<file path="src/rtl/mips_pkg.sv">
// Shared types and constants for the MIPS core pipeline stages.
package mips_pkg;

  typedef enum logic [1:0] {
    BOOT = 2'd0,
    REQ  = 2'd1,
    HOLD = 2'd2
  } fetch_state_t;

  localparam logic [31:0] PC_INC    = 32'd4;
  localparam logic [31:0] NOP_INSTR = 32'h0000_0000;

  // Instruction addresses are always word aligned.
  function automatic logic [31:0] word_align(input logic [31:0] a);
    return {a[31:2], 2'b00};
  endfunction

endpackage

</file>
<file path="src/rtl/if_id_register.sv">
// IF/ID pipeline register: flush clears valid, load captures a new instruction,
// otherwise the contents are held.
module if_id_register
  import mips_pkg::*;
(
  input  logic        clk,
  input  logic        rst_n,
  input  logic        load,
  input  logic        flush,
  input  logic [31:0] next_instr,
  input  logic [31:0] next_pcplus4,
  output logic [31:0] instr,
  output logic [31:0] pcplus4,
  output logic        valid
);

  // Flush wins over load; payload is left stale on flush.
  always_ff @(posedge clk or negedge rst_n) begin
    if (!rst_n) begin
      instr   <= NOP_INSTR;
      pcplus4 <= '0;
      valid   <= 1'b0;
    end else if (flush) begin
      valid   <= 1'b0;
    end else if (load) begin
      instr   <= next_instr;
      pcplus4 <= next_pcplus4;
      valid   <= 1'b1;
    end
  end

endmodule

</file>
<file path="src/rtl/fetch_unit.sv">
// Instruction fetch stage: PC, instruction-memory request FSM, stall hold
// buffer and the IF/ID pipeline register.
module fetch_unit
  import mips_pkg::*;
#(
  parameter logic [31:0] RESET_PC = 32'h0000_0000
) (
  input  logic        Clk,
  input  logic        Reset_n,
  input  logic        Stall,
  input  logic        Redirect,
  input  logic [31:0] RedirectPC,
  output logic        ImemReq,
  output logic [31:0] ImemAddr,
  input  logic        ImemAck,
  input  logic [31:0] ImemData,
  output logic [31:0] IfIdInstr,
  output logic [31:0] IfIdPCPlus4,
  output logic        IfIdValid
);

  fetch_state_t state, state_n;
  logic [31:0]  pc, pc_n, pc_plus4;
  logic [31:0]  holdbuf, holdbuf_n;
  logic [31:0]  ld_instr;
  logic         ld, fl;

  assign pc_plus4 = pc + PC_INC;

  // Moore request outputs: depend only on state and PC.
  assign ImemReq  = (state == REQ);
  assign ImemAddr = pc;

  // State, PC and hold-buffer registers.
  always_ff @(posedge Clk or negedge Reset_n) begin
    if (!Reset_n) begin
      state   <= BOOT;
      pc      <= word_align(RESET_PC);
      holdbuf <= NOP_INSTR;
    end else begin
      state   <= state_n;
      pc      <= pc_n;
      holdbuf <= holdbuf_n;
    end
  end

  // Next-state, PC update and IF/ID control; Redirect overrides everything.
  always_comb begin
    state_n   = state;
    pc_n      = pc;
    holdbuf_n = holdbuf;
    ld_instr  = ImemData;
    ld        = 1'b0;
    fl        = 1'b0;
    if (Redirect) begin
      pc_n      = word_align(RedirectPC);
      holdbuf_n = NOP_INSTR;
      fl        = 1'b1;
      state_n   = REQ;
    end else begin
      unique case (state)
        BOOT: state_n = REQ;
        REQ: begin
          if (ImemAck && !Stall) begin
            ld   = 1'b1;
            pc_n = pc_plus4;
          end else if (ImemAck && Stall) begin
            holdbuf_n = ImemData;
            state_n   = HOLD;
          end else if (!ImemAck && !Stall) begin
            fl = 1'b1;
          end
        end
        HOLD: begin
          if (!Stall) begin
            ld_instr = holdbuf;
            ld       = 1'b1;
            pc_n     = pc_plus4;
            state_n  = REQ;
          end
        end
        default: state_n = BOOT;
      endcase
    end
  end

  if_id_register u_if_id (
    .clk          (Clk),
    .rst_n        (Reset_n),
    .load         (ld),
    .flush        (fl),
    .next_instr   (ld_instr),
    .next_pcplus4 (pc_plus4),
    .instr        (IfIdInstr),
    .pcplus4      (IfIdPCPlus4),
    .valid        (IfIdValid)
  );

endmodule

</file>
<file path="config.mk">
export PLATFORM = asap7
export DESIGN_NAME = fetch_unit
export DESIGN_NICKNAME = d
export VERILOG_FILES = /design/src/rtl/mips_pkg.sv /design/src/rtl/if_id_register.sv /design/src/rtl/fetch_unit.sv
export SDC_FILE = /design/constraint.sdc
export NUM_CORES = 1
export LEC_CHECK = 0
export BUFFER_PORTS_ARGS = -buffer_cell BUFx2_ASAP7_75t_R
export CAP_MARGIN = 20
export CORE_MARGIN = 2
export CORE_UTILIZATION = 39
export CORNER = TC
export DETAILED_ROUTE_END_ITERATION = 7
export HOLD_SLACK_MARGIN = 6.0
export SLEW_MARGIN = 10
export SYNTH_ARGS = -nofsm -noshare
export SYNTH_HDL_FRONTEND = slang
export SYNTH_SLANG_ARGS = --single-unit
</file>
<file path="constraint.sdc">
# times in ps, capacitances in fF
create_clock -name Clk -period 410 [get_ports Clk]
set_input_delay 123 -clock Clk [delete_from_list [all_inputs] [get_ports Clk]]
set_output_delay 123 -clock Clk [all_outputs]
set_load 1 [all_outputs]
</file>
; ---- After elaboration in Yosys (flattened, before gate mapping)
; Cells that the tools add are included.
[word_totals]
reg_bits = 131
latchBits = 0
ramBits = 0
rom_bits = 0
word_cells = 56
memories = 0
[classes]
n_addsub = 1
multipliers = 0
n_div = 0
order_cmp = 0
eq_ne = 7
shift = 0
mux = 27
n_bitwise = 1
n_reduce_logical = 14
[ops]
columns = cell, n
row1 = 32-bit two-way mux, 10
row2 = 32-bit one-hot mux with 2 select lines, 1
row3 = "32-bit by 3-bit adder with 32-bit output, second input constant", 1
row4 = 1-bit two-way mux, 10
row5 = 3-bit AND reduction, 3
row6 = 2-bit two-way mux, 4
row7 = "3-bit by 2-bit != test with 1-bit output, second input constant", 2
row8 = "3-bit != test, second input constant", 2
row9 = 2-bit one-hot mux with 3 select lines, 1
row10 = 2-bit nonzero test, 3
row11 = 1-bit logical AND, 3
row12 = 3-bit nonzero test, 1
row13 = "2-bit by 1-bit equality test with 1-bit output, second input constant", 1
row14 = "2-bit equality test, second input constant", 1
row15 = 1-bit logical NOT, 2
row16 = 2-bit logical NOT, 1
row17 = "2-bit != test, second input constant", 1
row18 = 1-bit one-hot mux with 2 select lines, 1
row19 = 2-bit AND reduction, 1
row20 = 1-bit inverter, 1

; ---- Depth between registers and ports, before layout
; Gate-level depths: netlist of the first run.
[logic_depth]
word_depth = 9
depth_mapped = 7
depth_no_buf = 5

; ---- Hierarchy
; Synthesis of the first run repeated with hierarchy kept, for this count alone.
[hier_totals]
hier_cells = 719
hier_area_um2 = 102.541
[modules_own_cells]
columns = module, instances, cells_per_inst, area_per_inst_um2
row1 = fetch_unit, 1, 437, 59.122
row2 = if_id_register, 1, 282, 43.419

; ---- Worst setup path after synthesis of the first run
; Ideal clock, no wire load.
[synth_path]
kind = input port to flip-flop
start = in ImemAck
end = reg u_if_id.instr[10]
setup_ps = 25.8
arrival_ps = 321.2
setup_slack_ps = 63.0
path_stages = 7
n_path_buf = 3
cell_sequence = INVx1 -> OR4x1 -> BUFx2 -> AO21x1 -> BUFx2 -> BUFx2 -> AOI21x1
[synth_between]
elab_chain_cells = 9
word_cells_on_any_way = 14
cone_classes = 8 x mux / 1 x bitwise / 5 x reduce/logical
[synth_rtl]
columns = item, line_no
row1 = from (decl), fetch_unit.sv:15  ; input logic ImemAck,
row2 = 1-bit logical NOT, fetch_unit.sv:70  ; end else if (!ImemAck && !Stall) begin
row3 = 1-bit logical AND, fetch_unit.sv:70
row4 = 1-bit two-way mux, fetch_unit.sv:70
row5 = 1-bit two-way mux, fetch_unit.sv:67  ; end else if (ImemAck && Stall) begin
row6 = 1-bit two-way mux, fetch_unit.sv:64  ; if (ImemAck && !Stall) begin
row7 = 1-bit two-way mux, fetch_unit.sv:61  ; unique case (state)
row8 = 1-bit two-way mux, fetch_unit.sv:55  ; if (Redirect) begin
row9 = 1-bit inverter (no source line), -
row10 = 2-bit AND reduction (no source line) *, -
row11 = to (signal assigned), if_id_register.sv:26  ; instr <= next_instr;
row12 = to (decl), if_id_register.sv:12  ; output logic [31:0] instr,
; Every way passes the cells marked *; elsewhere a longest branch is shown, timed or not.
; A chain may end at the register's enable or synchronous reset.

; ---- Final worst setup path of the first run
[layout_path]
start = reg state[0]
end = out ImemReq
[layout_between]
elab_chain_cells = 1
[layout_rtl]
columns = item, line_no
row1 = from (decl), fetch_unit.sv:22  ; fetch_state_t state, state_n;
row2 = from (signal assigned), fetch_unit.sv:41  ; state <= state_n;
row3 = 2-bit by 1-bit equality test with 1-bit output, fetch_unit.sv:31  ; assign ImemReq = (state == REQ);
row4 = to (decl), fetch_unit.sv:13  ; output logic ImemReq,
; No other way between the ends.

==> results of run 1 <==
-- power breakdown --
part	leakage, nW	switching [mW]	internal (mW)
Combinational	48.6	0.119	0.118
Clock	7.20	0.152	0.228
Sequential	21.5	0.0406	0.365
Total	77.2	0.311	0.711
-- registers in the layout, indices dropped and copies added, names as in the netlist --
register	count
holdbuf	32
u_if_id.instr	32
ImemAddr	30
u_if_id.pcplus4	30
u_if_id.valid	1
state	2
-- cells by family (layout without fill, tap and decap cells) --
group / after synthesis / count (layout) / share of synthesized area [%]
AOI/OAI and AO/OA: 199 / 199 / 24.8
xor gates and xnor gates: 6 / 6 / 1.05
DFF: 127 / 127 / 50.4
buffers and inverters: 158 / 320 / 8.92
other: 2 / 131 / 0.0916
and+or+nand+nor: 153 / 153 / 14.7
-- worst max-delay path, cell delays in order, from the launching register on --
cell	delay [ps]
DFFASRHQNx1	79
INVx1	32
AND2x2	29
BUFx2	19
-- placed cells by master (no fill, tap or decap), types with 11 or more instances in the layout --
cell,count
AND3x1,13
TIEHIx1,127
INVx1,111
OR4x1,15
AO22x1,17
AO221x1,17
AO21x1,35
AND2x2,14
BUFx3,11
BUFx2,163
OA211x2,58
OR3x1,21
DFFASRHQNx1,127
BUFx10,20
NAND2x1,65
OAI21x1,16
AOI21x1,25
-- per-layer routing --
metal  vias to the layer above  part of all wire, %  GRT usage, %
M1                        2625                    -             -
M2                        4043                   40          16.7
M3                         409                   45          13.4
M4                         121                  9.0          2.95
M5                           0                  6.2          2.99
M6                           0                    0             0
M7                           -                    0             0
-- worst max-delay path by stage --
stage | startpoint | endpoint | slack [ps]
2_1_floorplan | ImemAck | u_if_id.instr[10] | 63
3_3_place_gp | ImemAck | ImemAddr[10] | 29
3_5_place_dp | ImemAck | ImemAddr[10] | 26
4_1_cts | state[0] | ImemReq | 41
5_1_grt | state[0] | ImemReq | 30
6_report | state[0] | ImemReq | 44
-- final cells by class --
cell class              count  area, um2
clock buffers              25       4.48
fillers                  1344        120
repair buffers            177       13.6
clock inverters             7      0.583
well taps                 114       3.32
multi-input cells         358       38.8
inverters                 111       4.86
flip-flops and latches    127       48.1
tie cells                 131       5.73
==> summary by stage, run 1 <==
Status
The flow ran to the end, and the final reports show no timing, DRC or antenna violations.

Timing
The aggregate negative setup slack is 0 ps. The clock skew after layout is around 7.8 ps. Subtracting the final worst setup slack from the clock period gives 366 ps. Setup repair after global routing left no endpoint under its margin. The worst pin sits at a relative slew slack of about 46%.

The maximum clock frequency is 2730 MHz. The period utilization is 89.3%. The number of failing hold endpoints at the final stage was 0. Setup violations remaining at the end of the flow were counted as 0.

The post-route worst hold slack is between 50 and 60 ps. The max-slew violation total from the final report is 0. Setup slack on the critical path of the routed design comes to between 40 and 50 ps. For the pin with the worst max-slew slack, the measured transition is about 170 ps.

Logic synthesis
The number of synthesized register bits is 127. In the synthesized netlist the dominant register cell turns out to be DFFASRHQNx1. Counting every instance in the synthesized netlist gives 645. Ranked by total cell area, the synthesized netlist is headed by DFFASRHQNx1, OA211x2, NAND2x1, INVx1, AO21x1. The netlist uses 37 different library cells. The post-synthesis area per instance is 0.148 um2.

The commonest cells after synthesis are DFFASRHQNx1, INVx1, NAND2x1, OA211x2, BUFx2. The share of flip-flops with an asynchronous set or reset after synthesis is 100%. The share of the synthesized area in the top cell type is about 50%.

For this run, the number of Yosys warnings is 1. The most frequently used cell type in the post-synthesis netlist is DFFASRHQNx1. Summing every instance area after synthesis gives 95.5 um2.

The most area-hungry cell type in the Yosys netlist is DFFASRHQNx1. Summing the sequential cell areas from Yosys gives 50.4% of the chip area.

Clock tree
The clock transition at the registers of the reported paths is 16 ps. The number of buffers inserted by post-CTS setup repair is 0. No sink is reached through more buffers than the 2 on the longest clock path. Buffers inserted to repair hold after CTS numbered 0. CTS built an H-tree with a depth of 4. The number of buffers created by CTS is 17.

The insertion delay of the later-clocked pin in the worst-skew pair is approximately 86 ps. The clock drives ~130 sinks. The number of gates resized after CTS was 0.

Clock tree synthesis selected as its root buffer the cell BUFx4. The CTS tree is done.

Worst setup path
The endpoint identified for the worst register-to-register timing path is ImemAddr[26]. In this run the register-to-register setup slack is 59 ps. STA classifies the critical path endpoint as an output pin. The number of cell instances on the worst register-to-register path is 5.

The worst setup path is of the reg2out kind. The data arrival time at the worst-slack endpoint is between 200 and 250 ps. The worst setup path is launched from a register. The worst register-to-register path begins at ImemAddr[2]. For the worst setup path, the data required time is 287 ps. Of all nets on the critical path, the largest fanout is 7.

Routing
Wire segments on M4 add up to 211 um in the final route. The post-route M2 wirelength is 929 um. For this block, the routed nets add up to about 2300 um of wire. Detailed routing inserted a total of about 7000 vias. The number of vias per cell after detailed routing is 6.86.

The number of detailed-route iterations in the first pass is 4. The average wire per cell in the routed design is 2.24 um. The remaining design rule violation count is 0. The count of nets left with antenna violations after detail routing is 0.

The total length of routed M3 wires is 1060 um. The initial detailed-routing violation count is 154.

Floorplan
The initial utilization of the core area, before any placement, comes to about two fifths. In this run the vertical extent of the chip is 19.6 um. In this run the count of I/O pins placed on the die edge is 167.

The die span in x is 19.6 um. The floorplan has 57 rows. The placeable core area is 239 um2. The area of the die is 386 um2.

Global routing
The first global-routing pass estimated 3570 um of wire. The leftover overflow at the end of global routing is 0. The via count of the first global-routing pass came to 6392. Entering global routing, the biggest net connects 65 pins.

The combined global-route utilization of all metal layers is 7.30%.

Placed design
The post-placement setup slack is 26.3 ps. The congestion estimate from routability-driven global placement came to 0.547. During placement, the flow inserted port buffers numbering 160. The wire-length estimate of the detail-placed layout is about 1700 um. Including well taps, the total number of placed cells is 1018. Once placement finished, the instance area stood at 114 um2.

Final layout
The number of non-filler instances in the completed layout is 1050. The post-route netlist has between 30% and 40% of its cells at a drive strength greater than 1. The share of the core filled with cells is 49.9%. From synthesis to final layout, the design area changed by 25.1%. The final layout contains 992 nets.

The final design instance area without fill is 119 um2. The number of antenna diodes in the final layout is 0.

Worst hold path
For hold timing, the worst endpoint is u_if_id.pcplus4[16]. The worst hold path depth is 1. The path type of the worst min-delay path is reg2reg. In this run the most critical hold path is launched from u_if_id.pcplus4[16].

Pwr
The ratio of total power to cell area is ~8600 mW/mm2. The overall power of the completed layout is 1.02 mW. Summed over all cells, the static leakage comes to 77.2 nW. Across the VDD grid, the largest voltage drop is 2.45 mV.

Run
Across the run, the number of max-cap violations was 0.
No activity file was read; power rests on OpenSTA's default activity.
==> run 2, diff against run 1 <==
- CORE_UTILIZATION: 39 -> 50
- PLACE_DENSITY: default -> 0.75
==> run 2 against run 1 <==
  * Maximum frequency rose by 0.26%
  * Sequential power about the same
  * Register-to-register slack better by 3 ps
  * Final cell count shrank 1.4%
  * Critical path type unchanged
==> summary by stage, run 2 (synthesized netlist as in run 1, its figures left out) <==
Final layout
The proportion of layout cells with a drive suffix above 1 is 33.2% (about the same). The commonest non-fill, non-tap cell in the layout is BUFx2 (unchanged). The net total in the final layout is 992 (unchanged).

The share of the core filled with cells came to 64.5% (was 49.9%). The antenna cell count is 0 (unchanged). The number of non-filler instances in the completed layout is 1035 (was 1050). The number of filler cells placed in the layout came to 1049 (was 1344). Commonest non-fill, non-tap cells in the layout: BUFx2, DFFASRHQNx1, TIEHIx1 (unchanged).

The area growth from synthesis to layout is 25.1% (about the same). Top Registers: holdbuf x32, u_if_id.instr x32 (unchanged).

Routing
The number of detailed-route iterations in the first pass came to 4 (unchanged). The initial detailed-routing violation count is 160 (was 154). The total wire length is 2240 um (was 2350 um). The number of vias per cell after detailed routing was 6.94 (was 6.86).

The average wire per cell in the routed design is 2.17 um (was 2.24 um). The total vias in the final route was 7185 (was 7198). The count of nets left with antenna violations after detail routing is 0 (unchanged). The remaining design rule violation count came to 0 (unchanged).

Timing
The period utilization came to 89.1% (was 89.3%). The max-slew violation total from the final report was 0 (unchanged). The total setup violations reported at the end of the flow was 0 (unchanged).

The shortest period the worst path allows was 365 ps (was 366 ps). The clock skew after layout is 5.64 ps (was 7.76 ps). Unrepaired setup endpoints after global routing: false (unchanged). The maximum clock frequency is 2740 MHz (was 2730 MHz).

The number of failing hold endpoints at the final stage is 0 (unchanged). The transition at the pin with the smallest max-transition slack came to 149 ps (was 172 ps). The worst max-slew margin expressed relative to the limit is 53.4% (was 46.3%).

The final critical-path setup slack is 44.6 ps (was 43.7 ps). The aggregate negative setup slack is 0 ps (unchanged).

Floorplan
The boundary pin count is 167 (unchanged). The initial cell density of the core was 51.6% (was 39.9%). The placeable core area is 185 um2 (was 239 um2). The y dimension of the die came to 17.8 um (was 19.6 um). The die span in x is 17.8 um (was 19.6 um). The area of the die is 318 um2 (was 386 um2).

The number of rows created at floorplan came to 50 (was 57).

Placed design
The cell total after placement is 1004 (was 1018). The count of input and output buffers was 160 (unchanged). The post-placement setup slack came to 38.1 ps (was 26.3 ps). The final RePlAce weighted congestion is 0.578 (was 0.547). The post-detailed-placement half-perimeter wirelength is 1630 um (was 1710 um).

Global routing
The wire length of the first global-routing pass came to 3480 um (was 3570 um). The via count of the first global-routing pass is 6340 (was 6392). The largest net degree at the start of global routing is 70 (was 65). The leftover overflow at the end of global routing is 0 (unchanged).

The combined global-route utilization of all metal layers came to 8.46% (was 7.30%).

Run
The number of max-capacitance violations reported is 0 (unchanged).

Clock tree
The root cell of the clock tree is BUFx4 (unchanged). The CTS tree is done (unchanged). The number of gates resized after cts is 0 (unchanged).

The clock transition at the registers of the reported paths is 14 ps (was 16 ps). The hold-fix buffer count after cts is 0 (unchanged). The number of buffers created by CTS is 17 (unchanged).

The number of H-tree levels came to 4 (unchanged). The number of buffers inserted by post-CTS setup repair is 0 (unchanged). The insertion delay of the later-clocked pin in the worst-skew pair is 83 ps (was 86 ps).

The maximum count of clock buffers along a single path was 2 (unchanged). The number of clock sinks seen by CTS came to 127 (unchanged).

Worst setup path
The data required time of the worst path is 287 ps (about the same). The startpoint-to-endpoint class of the critical path is reg2out (unchanged). The kind of start point of the critical path is a register (unchanged). The endpoint class of the critical path is an output pin (unchanged). The largest fanout on the critical path is 7 (unchanged).

The data arrival time at the worst-slack endpoint was 242 ps (was 243 ps).

Status
Result of the run: complete, no violations (unchanged).

Pwr
The ratio of total power to cell area came to 8840 mW/mm2 (was 8560 mW/mm2). The worst voltage drop across the vdd grid is 2.72 mV (was 2.45 mV). The leakage power total is 77.9 nW (was 77.2 nW).

Worst hold path
The path type of the worst min-delay path was in2async (was reg2reg).
## run 2: cell types whose count changed in the layout (fill, tap and decap cells not counted)
cell / before / now
INVx4: 3 / 1
BUFx2: 163 / 161
BUFx6f: 7 / 3
BUFx3: 11 / 14
INVx3: 3 / 0
INVx5: 1 / 0
BUFx10: 20 / 21
BUFx8: 0 / 7
## run 2: critical path, cell delays in order, from the launching register on
cell and delay (ps):
DFFASRHQNx1 79, INVx1 32, AND2x2 28, BUFx2 20
## run 2: worst paths after layout
check | slack, ps | from | depth (start not counted) | endpoint
max reg2reg | 61 | ImemAddr[2] | 5 | ImemAddr[20]
min reg2reg | 57 | u_if_id.pcplus4[16] | 1 | u_if_id.pcplus4[16]
min | 48 | Reset_n | 1 | u_if_id.pcplus4[8]
min in group Clk | 57 | u_if_id.pcplus4[16] | 1 | u_if_id.pcplus4[16]
max in group asynchronous | 248 | Reset_n | 2 | ImemAddr[18]
max | 45 | state[0] | 3 | ImemReq
## run 2: stage by stage
stage	area [um2]	hold slack (ps)	total power, mW
after floorplan	101	54.9	0.553
after global placement	114	56.8	0.649
after detailed placement	114	56.7	0.652
after CTS	119	46.8	1.06
after global routing	119	45.1	1.09
final	119	47.7	1.06
## run 2: layer usage
| metal | global-route usage (%) | vias to the layer above | wire [um] |
|---|---|---|---|
| M3 | 15.5 | 545 | 1030 |
| M5 | 3.61 | 0 | 135 |
| M1 | - | 2626 | - |
| M4 | 3.74 | 115 | 268 |
| M2 | 19.0 | 3899 | 812 |
| M7 | 0 | - | 0 |
| M6 | 0 | 0 | 0 |
## run 2: area by class of cell
type / instances / area, um2 / share of cell area [%]
clock buffers: 30 / 5.55 / 4.65
clock inverters: 1 / 0.0875 / 0.0732
inverters: 111 / 4.86 / 4.06
multi-input cells: 358 / 38.8 / 32.4
flip-flops and latches: 127 / 48.1 / 40.3
well taps: 100 / 2.92 / 2.44
tie cells: 131 / 5.73 / 4.80
repair buffers: 177 / 13.5 / 11.3
## run 2: where the power goes
part / internal [mW] / leakage (nW) / switching (mW) / total, mW
clock: 0.273 / 8.17 / 0.140 / 0.413
combinational: 0.118 / 48.3 / 0.119 / 0.237
sequential: 0.365 / 21.5 / 0.0412 / 0.406
